==> src/rtl/cfg_chain_pkg.sv <==
// Shared types and constants for the configuration chain loader.
// Pure declarations: no logic, no latency.
// Backpressure is not applicable here.
package cfg_chain_pkg;

    // Load sequencer states, in the order a normal load visits them.
    typedef enum logic [2:0] {
        IDLE  = 3'd0,
        CLEAR = 3'd1,
        WAIT  = 3'd2,
        SHIFT = 3'd3,
        DONE  = 3'd4
    } state_t;

    // Level driven onto the chain R pins while the chain is being cleared.
    localparam logic CHAIN_CLR_ACTIVE = 1'b0;

    // Width of a counter that has to reach max_val without wrapping.
    function automatic int cnt_width(input int max_val);
        return (max_val < 1) ? 1 : $clog2(max_val + 1);
    endfunction

endpackage

==> src/rtl/cfg_word_serializer.sv <==
// Loadable right-shift register that hands config words out LSB-first, with a per-word bit count.
// bit_out is a look-ahead: it is the bit that sits at the LSB after the current edge.
// No backpressure: the owner decides when to load or shift.
module cfg_word_serializer
    import cfg_chain_pkg::*;
#(
    parameter int WORD_W = 8
) (
    input  logic              clk,
    input  logic              R,
    input  logic              load,
    input  logic              shift,
    input  logic [WORD_W-1:0] data_in,
    output logic              bit_out,
    output logic              last
);

    localparam int              CW       = cnt_width(WORD_W);
    localparam logic [CW-1:0]   LAST_IDX = CW'(WORD_W - 1);

    logic [WORD_W-1:0] r_shreg;
    logic [CW-1:0]     r_word_cnt;
    logic [WORD_W-1:0] w_shifted;

    assign w_shifted = r_shreg >> 1;

    // Capture a fresh word on load, otherwise drop the LSB that was just sent on each shift.
    always_ff @(posedge clk) begin
        if (R) begin
            r_shreg    <= '0;
            r_word_cnt <= '0;
        end else if (load) begin
            r_shreg    <= data_in;
            r_word_cnt <= '0;
        end else if (shift) begin
            r_shreg    <= w_shifted;
            r_word_cnt <= r_word_cnt + CW'(1);
        end
    end

    // The owner registers this into chain_d, so it must already show the post-edge LSB.
    assign bit_out = load ? data_in[0] : w_shifted[0];

    // The shift happening in this cycle is the final bit of the current word.
    assign last = (r_word_cnt == LAST_IDX);

endmodule

==> src/rtl/cfg_chain_loader.sv <==
// Clears a serial config flop chain, then shifts stream words into it LSB-first; done after CHAIN_LEN bits.
// All outputs registered; one WAIT cycle per word plus one chain_e cycle per bit.
// in_ready only in WAIT; optional even-parity check on words under CFG_CHAIN_PARITY_EN.
module cfg_chain_loader
    import cfg_chain_pkg::*;
#(
    parameter int CHAIN_LEN  = 64,
    parameter int WORD_W     = 8,
    parameter int CLR_CYCLES = 2
) (
    input  logic              clk,
    input  logic              R,
    input  logic              start,
    input  logic              abort,
    input  logic              in_valid,
    input  logic [WORD_W-1:0] in_data,
`ifdef CFG_CHAIN_PARITY_EN
    input  logic              in_parity,
    output logic              par_err,
`endif
    output logic              in_ready,
    output logic              chain_d,
    output logic              chain_e,
    output logic              chain_r,
    output logic              busy,
    output logic              done
);

    localparam int              BW       = cnt_width(CHAIN_LEN);
    localparam int              CLRW     = cnt_width(CLR_CYCLES);
    localparam logic [BW-1:0]   BIT_LAST = BW'(CHAIN_LEN - 1);
    localparam logic [CLRW-1:0] CLR_LAST = CLRW'(CLR_CYCLES - 1);

    state_t          r_state;
    state_t          w_next;
    logic [BW-1:0]   r_bit_cnt;
    logic [CLRW-1:0] r_clr_cnt;

    logic r_in_ready;
    logic r_chain_d;
    logic r_chain_e;
    logic r_chain_r;
    logic r_busy;
    logic r_done;

    logic w_hs;
    logic w_par_bad;
    logic w_load;
    logic w_shift;
    logic w_ser_bit;
    logic w_word_last;

    // A word is offered and the registered ready says we are taking it this cycle.
    assign w_hs = (r_state == WAIT) && in_valid && r_in_ready;

`ifdef CFG_CHAIN_PARITY_EN
    assign w_par_bad = ((^in_data) != in_parity);
`else
    assign w_par_bad = 1'b0;
`endif

    // Bad-parity words and words arriving alongside abort never reach the shift register.
    assign w_load  = w_hs && !w_par_bad && !abort;
    assign w_shift = (r_state == SHIFT);

    cfg_word_serializer #(
        .WORD_W (WORD_W)
    ) u_ser (
        .clk     (clk),
        .R       (R),
        .load    (w_load),
        .shift   (w_shift),
        .data_in (in_data),
        .bit_out (w_ser_bit),
        .last    (w_word_last)
    );

    // State register.
    always_ff @(posedge clk) begin
        if (R) begin
            r_state <= IDLE;
        end else begin
            r_state <= w_next;
        end
    end

    // Next-state decode; abort overrides start and the word handshake.
    always_comb begin
        w_next = r_state;
        if (abort) begin
            w_next = IDLE;
        end else begin
            case (r_state)
                IDLE: begin
                    if (start) begin
                        w_next = CLEAR;
                    end
                end
                CLEAR: begin
                    if (r_clr_cnt == CLR_LAST) begin
                        w_next = WAIT;
                    end
                end
                WAIT: begin
                    if (w_hs) begin
                        w_next = w_par_bad ? IDLE : SHIFT;
                    end
                end
                SHIFT: begin
                    // Chain length wins over word length, so a partial last word stops early.
                    if (r_bit_cnt == BIT_LAST) begin
                        w_next = DONE;
                    end else if (w_word_last) begin
                        w_next = WAIT;
                    end
                end
                DONE: begin
                    w_next = IDLE;
                end
                default: begin
                    w_next = IDLE;
                end
            endcase
        end
    end

    // Clear-duration and chain-bit counters; the bit count restarts with every clear.
    always_ff @(posedge clk) begin
        if (R) begin
            r_clr_cnt <= '0;
            r_bit_cnt <= '0;
        end else begin
            if (r_state == CLEAR) begin
                r_clr_cnt <= r_clr_cnt + CLRW'(1);
                r_bit_cnt <= '0;
            end else begin
                r_clr_cnt <= '0;
                if (w_shift) begin
                    r_bit_cnt <= r_bit_cnt + BW'(1);
                end
            end
        end
    end

    // Outputs are registered from the next state so they line up with the state they describe.
    always_ff @(posedge clk) begin
        if (R) begin
            r_in_ready <= 1'b0;
            r_chain_d  <= 1'b0;
            r_chain_e  <= 1'b0;
            r_chain_r  <= ~CHAIN_CLR_ACTIVE;
            r_busy     <= 1'b0;
            r_done     <= 1'b0;
        end else begin
            r_in_ready <= (w_next == WAIT);
            r_chain_e  <= (w_next == SHIFT);
            r_chain_d  <= (w_next == SHIFT) && w_ser_bit;
            r_chain_r  <= (w_next == CLEAR) ? CHAIN_CLR_ACTIVE : ~CHAIN_CLR_ACTIVE;
            r_busy     <= (w_next != IDLE);
            r_done     <= (w_next == DONE);
        end
    end

`ifdef CFG_CHAIN_PARITY_EN
    logic r_par_err;

    // Sticky parity flag: set by a rejected word, cleared by reset or the next accepted start.
    always_ff @(posedge clk) begin
        if (R) begin
            r_par_err <= 1'b0;
        end else if ((r_state == IDLE) && start && !abort) begin
            r_par_err <= 1'b0;
        end else if (w_hs && w_par_bad && !abort) begin
            r_par_err <= 1'b1;
        end
    end

    assign par_err = r_par_err;
`endif

    assign in_ready = r_in_ready;
    assign chain_d  = r_chain_d;
    assign chain_e  = r_chain_e;
    assign chain_r  = r_chain_r;
    assign busy     = r_busy;
    assign done     = r_done;

endmodule

==> config.mk <==
export PLATFORM = ihp-sg13g2
export DESIGN_NAME = cfg_chain_loader
export DESIGN_NICKNAME = d
export VERILOG_FILES = /design/src/rtl/cfg_chain_pkg.sv /design/src/rtl/cfg_word_serializer.sv /design/src/rtl/cfg_chain_loader.sv
export SDC_FILE = /design/constraint.sdc
export NUM_CORES = 1
export LEC_CHECK = 0
export BUFFER_PORTS_ARGS = -buffer_cell sg13g2_buf_4
export CORE_ASPECT_RATIO = 0.8
export CORE_MARGIN = 30
export CORE_UTILIZATION = 42
export CTS_CLUSTER_DIAMETER = 50
export DETAILED_ROUTE_END_ITERATION = 8
export MAX_ROUTING_LAYER = Metal4
export PLACE_DENSITY_LB_ADDON = 0.1
export SYNTH_ARGS = -nofsm -noshare
export SYNTH_HDL_FRONTEND = slang
export SYNTH_HIERARCHICAL = 1
export SYNTH_SLANG_ARGS = --single-unit
==> constraint.sdc <==
create_clock -name clk -period 1.55 [get_ports clk]
set_input_delay 0.31 -clock clk [delete_from_list [all_inputs] [get_ports clk]]
set_output_delay 0.31 -clock clk [all_outputs]
set_load 0.05 [all_outputs]
==> results of run 1 <==
==> final timing paths <==
kind                            depth (start not counted)                               end               startpoint
worst max-delay path                                    7     u_ser/r_shreg[2]$_SDFFE_PP0P_    r_state[1]$_SDFF_PP0_
worst min-delay path                                    2  u_ser/r_word_cnt[3]$_SDFFE_PP0P_                        R
worst max register to register                          7     u_ser/r_shreg[2]$_SDFFE_PP0P_    r_state[1]$_SDFF_PP0_
worst min register to register                          1           r_clr_cnt[0]$_SDFF_PP0_  r_clr_cnt[0]$_SDFF_PP0_
==> sequential cells by signal (all words and copies together) (netlist names) <==
name,flops
busy,1
chain_d,1
chain_e,1
chain_r,1
done,1
in_ready,1
r_bit_cnt,7
r_clr_cnt,2
r_state,2
u_ser/r_shreg,7
u_ser/r_word_cnt,4
==> cell usage after synthesis (2+ instances only) <==
library cell     count
sg13g2_nand3_1       2
sg13g2_xor2_1        2
sg13g2_nor4_1        2
sg13g2_nand2_1       4
sg13g2_nor2_1       20
sg13g2_mux2_2        6
sg13g2_o21ai_1       7
sg13g2_and2_1        2
sg13g2_dfrbpq_1     28
sg13g2_xnor2_1      10
sg13g2_tiehi         2
sg13g2_nand2b_1      9
sg13g2_nand3b_1      3
sg13g2_or3_1         2
sg13g2_nand4_1       3
sg13g2_nor3_1       11
sg13g2_inv_1         9
sg13g2_nor2b_1       4
==> stage by stage <==
stage / setup slack, ns / hold WS, ns / instances / util [%]
2_1_floorplan: 0.299 / 0.260 / 164 / -
3_3_place_gp: 0.200 / 0.276 / 185 / 50.1
3_5_place_dp: 0.159 / 0.280 / 185 / 50.1
4_1_cts: 0.227 / 0.272 / 190 / 51.4
5_1_grt: 0.0799 / 0.268 / 190 / 51.4
6_report: 0.223 / 0.279 / 190 / 51.4
==> worst max-delay path, cell delays in order (launching register included) <==
cell and delay (ns):
sg13g2_dfrbpq_1 0.22, sg13g2_inv_1 0.09, sg13g2_nor4_1 0.22, sg13g2_nor2b_1 0.29, sg13g2_buf_1 0.21, sg13g2_nand2b_1 0.08
sg13g2_o21ai_1 0.05, sg13g2_nor2_1 0.05
==> report_power, final <==
| group | internal [uW] | switching [uW] |
|---|---|---|
| clock | 119 | 148 |
| sequential | 976 | 2.27 |
| combinational | 23.2 | 25.3 |
==> per-layer routing <==
layer	global-route usage, %	up-vias	routed length (um)
Metal2	7.35	408	2070
Metal5	-	-	0
Metal4	0	0	10
Metal1	-	556	-
Metal3	5.01	4	1810
==> placed cells by master (no fill, tap or decap), types with 2 or more instances in the layout <==
master and n:
sg13g2_and2_1 2, sg13g2_buf_1 7, sg13g2_buf_4 23, sg13g2_dfrbpq_1 28, sg13g2_inv_1 9, sg13g2_mux2_2 6, sg13g2_nand2_1 4, sg13g2_nand2b_1 9
sg13g2_nand3_1 2, sg13g2_nand3b_1 3, sg13g2_nand4_1 3, sg13g2_nor2_1 20, sg13g2_nor2b_1 4, sg13g2_nor3_1 11, sg13g2_nor4_1 2, sg13g2_o21ai_1 7
sg13g2_or3_1 2, sg13g2_tiehi 28, sg13g2_xnor2_1 10, sg13g2_xor2_1 2
==> area by class of cell <==
type / count / area (sq um)
fill: 348 / 2860
sequential: 28 / 1370
multi-input combinational: 95 / 1010
timing repair buffer: 25 / 312
tie: 28 / 203
clock buffer: 5 / 72.6
inverter: 9 / 49.0
==> kinds of logic (layout without fill, tap and decap cells) <==
group	after synthesis	count (layout)	synth area share, %
AOI/OAI and AO/OA	10	10	3.93
xor gates and xnor gates	12	12	6.87
buffers and inverters	13	39	5.51
DFF	28	28	54.1
muxes	7	7	5.44
other	2	28	0.572
and+or+nand+nor	66	66	23.6
==> results.md, run 1 <==
## Status
- finished, final reports clean — status

## Routing
- 968 — total via count after detailed routing
- 20.5 um — routed length per placed instance
- 0 — DRC violation count after routing
- 5.09 — number of vias per cell after detailed routing
- 3890 um — Final Routed Wirelength
- 4 — count of TritonRoute iterations in the first routing pass
- 0 — antenna viol nets, final
- 27 — Starting DRT DRC Count

## STA
- 0 — max-slew violations
- 0 — max-fanout violation count
- 1.33 ns — post-layout minimum cycle time
- 0 ns — total negative setup slack
- 0 — final count of negative-setup-slack endpoints
- false — unrepaired setup endpoints after global routing
- 84.3% — worst slew margin relative to its limit
- 0.753 GHz — Achievable Freq
- 0 — endpoints failing hold
- 0.00729 ns — worst clock skew
- 85.6% — Final Cycle Share
- 0.393 ns — actual slew at the worst max-slew pin

## Global routing
- 4.21% — Total Routing Usage GR
- 9 — maximum number of pins on one net before global-route repair
- 6240 um — wire length of the first global-routing pass
- 1079 — number of global-route vias before repair
- 0 — antenna violations before repair
- 0 — total overflow reported by the global router

## Place
- 0.00295 sq mm — Post-DP Area
- 0.606 — routability-driven placement congestion ratio
- 18 — number of buffers added on ports
- 3130 um — detailed placer's ending HPWL

## Synth
- sg13g2_dfrbpq_1 — dominant cell type by area after synthesis
- 4 — Yosys warnings
- 54.1% — share of the yosys chip area belonging to registers
- 30 — post-synth cell types
- 138 — number of standard cells after synthesis
- 28 — flip-flop and latch count after synthesis
- sg13g2_dfrbpq_1 (54%), sg13g2_nor2_1 (5.7%), sg13g2_xnor2_1 (5.7%) — top post-synthesis cells by area
- 0.00254 sq mm — post-synthesis cell area
- 54.1% — Synth top area share
- sg13g2_dfrbpq_1 — dominant register cell in the synthesized netlist
- 18.4 sq um — average cell area after synthesis

## Power
- 1290 uW — power after layout
- 0.190 uW — cell leakage power
- 3470 uV — maximum VDD drop
- 429 mW/mm^2 — ratio of total power to cell area

## Floorplan
- 130 um — DIE HEIGHT
- 19 — count of pins on the block boundary
- 0.00588 sq mm — core box area
- 147 um — width of the die
- 43.1% — effective utilization at floorplan
- 0.0190 sq mm — area enclosed by the die boundary
- 18 — number of standard-cell rows in the floorplan
- 0 — number of tapcells

## Flow run
- 0 — number of max-cap violations

## Worst setup path
- flop — critical path startpoint category
- 8 — crit path max fanout
- 1.63 ns — data required time at the worst endpoint
- 1.41 ns — WP data arrival
- 0.22 ns — register-to-register path setup slack
- reg -> reg — Setup Crit Path Kind
- flop — endpoint type of the worst setup path

## Min path
- in -> reg — Tightest Hold Check Type

## Clocking
- 0 — hold-fix buffer count after cts
- sg13g2_buf_4 — library cell used as clock root buffer
- 2 — Clock Tree Buf Depth
- 0 — CTS resizes
- 2 — maximum level of the CTS H-tree
- done — clock tree from TritonCTS
- 0 — number of buffers inserted to repair setup after CTS
- 0.05 ns — clock transition at the registers of the reported paths
- 28 — CTS sink count
- 5 — total CTS buffers
- 0.20 ns — clock insertion delay at the later pin of the skew report

## Layout
- 0.00302 sq mm — Non-Filler Cell Area, Final
- 205 — final layout net count
- 0 — number of antenna diodes
- 19.0% — area overhead of the layout relative to synthesis
- 15.8% — share of layout cells above drive strength 1

Power figures use the tool's default switching activity.
==> run 2: changes to the inputs <==
--- a/config.mk
+++ b/config.mk
@@ -9,10 +9,10 @@
 export CORE_ASPECT_RATIO = 0.8
 export CORE_MARGIN = 30
 export CORE_UTILIZATION = 42
-export CTS_CLUSTER_DIAMETER = 50
 export DETAILED_ROUTE_END_ITERATION = 8
 export MAX_ROUTING_LAYER = Metal4
 export PLACE_DENSITY_LB_ADDON = 0.1
+export RECOVER_POWER = 25
 export SYNTH_ARGS = -nofsm -noshare
 export SYNTH_HDL_FRONTEND = slang
 export SYNTH_HIERARCHICAL = 1
==> run 2 against run 1 <==
Against the previous run:
- utilization decreased by 0.62 points
- final area fell by 1.2%
- clock skew barely moved
- sequential share of layout area is 0.55 points higher
- worst setup slack improved by 0.0039 ns
- sequential cell count unchanged
- fmax increased by 0.29%
- global-route usage unchanged
- clock power about the same
- non-clock buffer count unchanged
- critical path type unchanged
- largest power group unchanged
==> results.md, run 2 (synthesized netlist as in run 1, its figures left out) <==
## Routing
- 4 — count of TritonRoute iterations in the first routing pass
- 1810 um — routed wire length on Metal3
- 23 — Starting DRT DRC Count
- 20.5 um — routed length per placed instance
- 965 — total via count after detailed routing
- 3900 um — Final Routed Wirelength
- Metal4 — top routing layer in use
- 2080 um — Metal2 routed wirelength after detailed routing
- 5.08 — number of vias per cell after detailed routing
- 0 — DRC violation count after routing
- 10 um — Metal4 routed wirelength
- 0 — antenna viol nets, final

## STA
- 0.756 GHz — Achievable Freq
- 0 — endpoints failing hold
- 0 ns — total negative setup slack
- 0.00727 ns — worst clock skew
- 1.32 ns — post-layout minimum cycle time
- 85.4% — Final Cycle Share
- 0.279 ns — final hold slack
- 0 — max-fanout violation count
- false — unrepaired setup endpoints after global routing
- 84.4% — worst slew margin relative to its limit
- 0 — max-slew violations
- 0.227 ns — Final Worst Setup Slack
- 0.392 ns — actual slew at the worst max-slew pin
- 0 — final count of negative-setup-slack endpoints

## Clocking
- 0 — number of buffers inserted to repair setup after CTS
- 0.05 ns — clock transition at the registers of the reported paths
- 5 — total CTS buffers
- 28 — CTS sink count
- sg13g2_buf_4 — library cell used as clock root buffer
- done — clock tree from TritonCTS
- 0 — CTS resizes
- 0.20 ns — clock insertion delay at the later pin of the skew report
- 2 — Clock Tree Buf Depth
- 2 — maximum level of the CTS H-tree
- 0 — hold-fix buffer count after cts

## Global routing
- 0 — antenna violations before repair
- 6240 um — wire length of the first global-routing pass
- 4.21% — Total Routing Usage GR
- 1079 — number of global-route vias before repair
- 0 — total overflow reported by the global router
- 9 — maximum number of pins on one net before global-route repair

## Worst setup path
- flop — critical path startpoint category
- flop — endpoint type of the worst setup path
- 7 — depth of the worst register-to-register path
- r_state[1]$_SDFF_PP0_ — startpoint of the most critical register-to-register path
- 1.40 ns — WP data arrival
- 0.23 ns — register-to-register path setup slack
- u_ser/r_shreg[2]$_SDFFE_PP0P_ — terminus of the critical flop-to-flop path
- 1.63 ns — data required time at the worst endpoint
- 8 — crit path max fanout
- reg -> reg — Setup Crit Path Kind

## Layout
- 17.6% — area overhead of the layout relative to synthesis
- 190 — number of standard cells in the final layout excluding fillers
- 0 — number of antenna diodes
- r_bit_cnt x7, u_ser/r_shreg x7, u_ser/r_word_cnt x4 — largest registers
- 50.7% — share of the core filled with cells
- 13.2% — share of layout cells above drive strength 1
- 205 — final layout net count
- sg13g2_dfrbpq_1 (28), sg13g2_tiehi (28), sg13g2_nor2_1 (20), sg13g2_buf_4 (18), sg13g2_buf_1 (12) — highest-count cells in the layout ignoring fill and taps

## Floorplan
- 19 — count of pins on the block boundary
- 18 — number of standard-cell rows in the floorplan
- 0 — number of tapcells
- 0.00588 sq mm — core box area
- 147 um — width of the die
- 130 um — DIE HEIGHT
- 43.1% — effective utilization at floorplan
- 0.0190 sq mm — area enclosed by the die boundary

## Place
- 0.606 — routability-driven placement congestion ratio
- 18 — number of buffers added on ports
- 3130 um — detailed placer's ending HPWL
- 0.159 ns — Placement Setup Slack
- 185 — placed cell count

## Status
- finished, final reports clean — status

## Min path
- in -> reg — Tightest Hold Check Type
- 2 — Worst Hold Depth
- u_ser/r_word_cnt[3]$_SDFFE_PP0P_ — sink of the worst hold path
- R — min-delay src

## Power
- 3470 uV — maximum VDD drop
- 0.190 uW — cell leakage power
- 433 mW/mm^2 — ratio of total power to cell area

## Flow run
- 0 — number of max-cap violations

## run 2: cell types whose count changed in the layout (fill, tap and decap cells not counted)
cell / previous run / this run
sg13g2_buf_4: 23 / 18
sg13g2_buf_1: 7 / 12
## run 2: per-layer routing
metal	track usage, %	vias up
Metal5	-	-
Metal4	0	0
Metal3	5.01	4
Metal2	7.35	405
Metal1	-	556
## run 2: worst max path at each step
stage	to	startpoint	cells past startpoint
3_3_place_gp	u_ser/r_shreg[2]$_SDFFE_PP0P_	in_valid	8
4_1_cts	u_ser/r_shreg[3]$_SDFFE_PP0P_	r_state[1]$_SDFF_PP0_	7
6_report	u_ser/r_shreg[2]$_SDFFE_PP0P_	r_state[1]$_SDFF_PP0_	7
5_1_grt	u_ser/r_shreg[2]$_SDFFE_PP0P_	r_state[1]$_SDFF_PP0_	7
3_5_place_dp	u_ser/r_shreg[3]$_SDFFE_PP0P_	in_valid	8
2_1_floorplan	chain_d$_SDFF_PP0_	in_ready$_SDFF_PP0_	8
## run 2: layout make-up
class / instances / area (sq um)
Tie cell: 28 / 203
Clock buffer: 5 / 72.6
Timing Repair Buffer: 25 / 276
Inverter: 9 / 49.0
Multi-Input combinational cell: 95 / 1010
Sequential cell: 28 / 1370
Fill cell: 353 / 2900
## run 2: critical path, stage by stage, from the launching register on
cell,delay (ns)
sg13g2_dfrbpq_1,0.22
sg13g2_inv_1,0.09
sg13g2_nor4_1,0.22
sg13g2_nor2b_1,0.29
sg13g2_buf_1,0.21
sg13g2_nand2b_1,0.08
sg13g2_o21ai_1,0.05
sg13g2_nor2_1,0.05
## run 2: through the flow
step / cell area, sq um / power (uW)
floorplan: 2730 / 1020
global placement: 2950 / 1040
detailed placement: 2950 / 1040
CTS: 3020 / 1310
global route: 2980 / 1330
finish: 2980 / 1290
## run 2: where the power goes
group          internal [uW]  switching [uW]
clock                    119             148
sequential               976            2.11
combinational           21.6            25.3
==> run 3: changes to the inputs <==
--- a/config.mk
+++ b/config.mk
@@ -11,9 +11,8 @@
 export CORE_UTILIZATION = 42
 export DETAILED_ROUTE_END_ITERATION = 8
 export MAX_ROUTING_LAYER = Metal4
-export PLACE_DENSITY_LB_ADDON = 0.1
+export PLACE_DENSITY_LB_ADDON = 0.25
 export RECOVER_POWER = 25
 export SYNTH_ARGS = -nofsm -noshare
 export SYNTH_HDL_FRONTEND = slang
-export SYNTH_HIERARCHICAL = 1
 export SYNTH_SLANG_ARGS = --single-unit
==> run 3 against run 2 <==
Against the previous run:
- clock skew down 0.0047 ns
- worst hold slack better by 0.0099 ns
- largest cell class unchanged
- worst setup slack better by 0.12 ns
- register-to-register slack better by 0.12 ns
- utilization up 0.56 points
- largest power group unchanged
- via count up 9.6%
- die area down 0.44%
==> results.md, run 3 <==
## Floorplan
- 18 — number of standard-cell rows in the floorplan
- 0.00585 sq mm — core box area
- 0.0189 sq mm — area enclosed by the die boundary
- 147 um — width of the die
- 0 — number of tapcells
- 19 — count of pins on the block boundary
- 129 um — DIE HEIGHT
- 43.0% — effective utilization at floorplan

## Clocking
- done — clock tree from TritonCTS
- 2 — Clock Tree Buf Depth
- 0 — CTS resizes
- 5 — total CTS buffers
- 0 — hold-fix buffer count after cts
- 28 — CTS sink count
- 2 — maximum level of the CTS H-tree
- sg13g2_buf_4 — library cell used as clock root buffer
- 0.05 ns — clock transition at the registers of the reported paths
- 0 — number of buffers inserted to repair setup after CTS
- 0.20 ns — clock insertion delay at the later pin of the skew report

## Synth
- simple AND/OR/NAND/NOR gates — combinational family with the most area after synthesis
- 4.33% — multiplexer fraction of the synthesized cell area
- 28 — flip-flop and latch count after synthesis
- 3.89% — area fraction in compound gates after synthesis
- 0.00252 sq mm — post-synthesis cell area
- sg13g2_dfrbpq_1 — most repeated cell in the gate-level netlist after synthesis
- 6.92% — xor and xnor area share after synthesis
- 54.5% — Synth top area share
- sg13g2_dfrbpq_1 (28), sg13g2_nor2_1 (26), sg13g2_nor3_1 (15) — top post-synthesis cells by count
- sg13g2_dfrbpq_1 — dominant register cell in the synthesized netlist
- 1 — Yosys warnings
- sg13g2_dfrbpq_1 — dominant cell type by area after synthesis
- 29 — post-synth cell types
- 27.0% — simple logic cell fraction of the synthesized area
- sg13g2_dfrbpq_1 (55%), sg13g2_nor2_1 (7.5%), sg13g2_nor3_1 (5.4%) — top post-synthesis cells by area
- 54.5% — share of the yosys chip area belonging to registers
- 17.6 sq um — average cell area after synthesis
- 143 — number of standard cells after synthesis

## Place
- 188 — placed cell count
- 3330 um — detailed placer's ending HPWL
- 18 — number of buffers added on ports
- 0.305 ns — Placement Setup Slack
- 0.625 — routability-driven placement congestion ratio

## STA
- false — unrepaired setup endpoints after global routing
- 0.345 ns — Final Worst Setup Slack
- 88.5% — worst slew margin relative to its limit
- 77.7% — Final Cycle Share
- 0.289 ns — actual slew at the worst max-slew pin
- 1.21 ns — post-layout minimum cycle time
- 0.00254 ns — worst clock skew
- 0 — endpoints failing hold
- 0 — max-slew violations
- 0.830 GHz — Achievable Freq
- 0 — final count of negative-setup-slack endpoints
- 0 ns — total negative setup slack
- 0 — max-fanout violation count

## Routing
- 0 — antenna viol nets, final
- 0 — DRC violation count after routing
- 42 — Starting DRT DRC Count
- 4 — count of TritonRoute iterations in the first routing pass
- 5.48 — number of vias per cell after detailed routing
- 21.0 um — routed length per placed instance
- 4060 um — Final Routed Wirelength
- 1058 — total via count after detailed routing

## Worst setup path
- 8 — crit path max fanout
- reg -> reg — Setup Crit Path Kind
- flop — endpoint type of the worst setup path
- 0.34 ns — register-to-register path setup slack
- flop — critical path startpoint category
- 1.60 ns — data required time at the worst endpoint
- 5 — depth of the worst register-to-register path
- 1.25 ns — WP data arrival

## Global routing
- 0 — total overflow reported by the global router
- 0 — antenna violations before repair
- 6800 um — wire length of the first global-routing pass
- 9 — maximum number of pins on one net before global-route repair
- 4.43% — Total Routing Usage GR
- 1158 — number of global-route vias before repair

## Layout
- r_bit_cnt x7, u_ser.r_shreg x7, u_ser.r_word_cnt x4 — largest registers
- 19.2% — area overhead of the layout relative to synthesis
- 208 — final layout net count
- 193 — number of standard cells in the final layout excluding fillers
- 10.9% — share of layout cells above drive strength 1
- 332 — Filler cells
- 0 — number of antenna diodes
- sg13g2_dfrbpq_1 (28), sg13g2_tiehi (28), sg13g2_nor2_1 (26), sg13g2_buf_4 (17), sg13g2_nor3_1 (15) — highest-count cells in the layout ignoring fill and taps

## Power
- 0.190 uW — cell leakage power
- 1940 uV — maximum VDD drop
- 430 mW/mm^2 — ratio of total power to cell area

## Flow run
- 0 — number of max-cap violations

## Status
- finished, final reports clean — status

## Min path
- in -> reg — Tightest Hold Check Type
- 3 — Worst Hold Depth

-- run 3: cell types whose count changed after synthesis, moves of 3 or more --
| cell | change |
|---|---|
| sg13g2_a22oi_1 | +3 |
| sg13g2_inv_1 | -4 |
| sg13g2_xnor2_1 | -6 |
| sg13g2_nand3_1 | +3 |
| sg13g2_mux2_1 | +5 |
| sg13g2_nor2_1 | +6 |
| sg13g2_nor3_1 | +4 |
| sg13g2_xor2_1 | +6 |
| sg13g2_o21ai_1 | -6 |
| sg13g2_buf_2 | +3 |
| sg13g2_mux2_2 | -6 |
| sg13g2_nand2b_1 | -5 |
-- run 3: worst paths after layout --
kind / from / endpoint
min reg2reg: r_bit_cnt[6]$_SDFFE_PP0P_ / done$_SDFF_PP0_
max: r_state[0]$_SDFF_PP0_ / in_ready$_SDFF_PP0_
min: in_data[7] / u_ser.r_shreg[7]$_SDFFE_PP0P_
max reg2reg: r_state[0]$_SDFF_PP0_ / in_ready$_SDFF_PP0_
-- run 3: per-stage QoR --
stage | power [uW] | hold WS (ns) | utilization [%] | area, sq um
2_1_floorplan | 1020 | 0.262 | - | 2710
3_3_place_gp | 1040 | 0.287 | 50.8 | 2970
3_5_place_dp | 1040 | 0.289 | 50.8 | 2970
4_1_cts | 1300 | 0.289 | 52.1 | 3040
5_1_grt | 1330 | 0.294 | 51.3 | 3000
6_report | 1290 | 0.289 | 51.3 | 3000
-- run 3: cell type report --
type	instances	area, sq um	share of cell area (%)
flip-flops and latches	28	1370	45.7
inverters	5	27.2	0.907
clock buffers	5	72.6	2.42
tie cells	28	203	6.78
multi-input cells	103	1060	35.4
repair buffers	24	263	8.77
-- run 3: kinds of logic after synthesis --
kind of cell / after synthesis
AO/OA/AOI/OAI: 9
multiplexers: 6
flip-flops: 28
AND/OR/NAND/NOR: 76
other: 1
buffers and inverters: 11
XOR/XNOR: 12
-- run 3: per-layer routing --
layer / global-route usage [%] / wire (um) / vias to the layer above
Metal1: - / - / 579
Metal3: 5.04 / 1800 / 4
Metal4: 0 / 9 / 0
Metal2: 8.04 / 2250 / 475
Metal5: - / 0 / -
-- run 3: critical path, stage by stage (launching register included) --
cell	delay (ns)
sg13g2_dfrbpq_1	0.27
sg13g2_buf_1	0.18
sg13g2_nand3b_1	0.17
sg13g2_o21ai_1	0.15
sg13g2_a22oi_1	0.16
sg13g2_nor4_1	0.13
-- run 3: power breakdown --
group,internal (uW),switching (uW)
clock,119,143
sequential,976,2.36
combinational,21.3,28.3
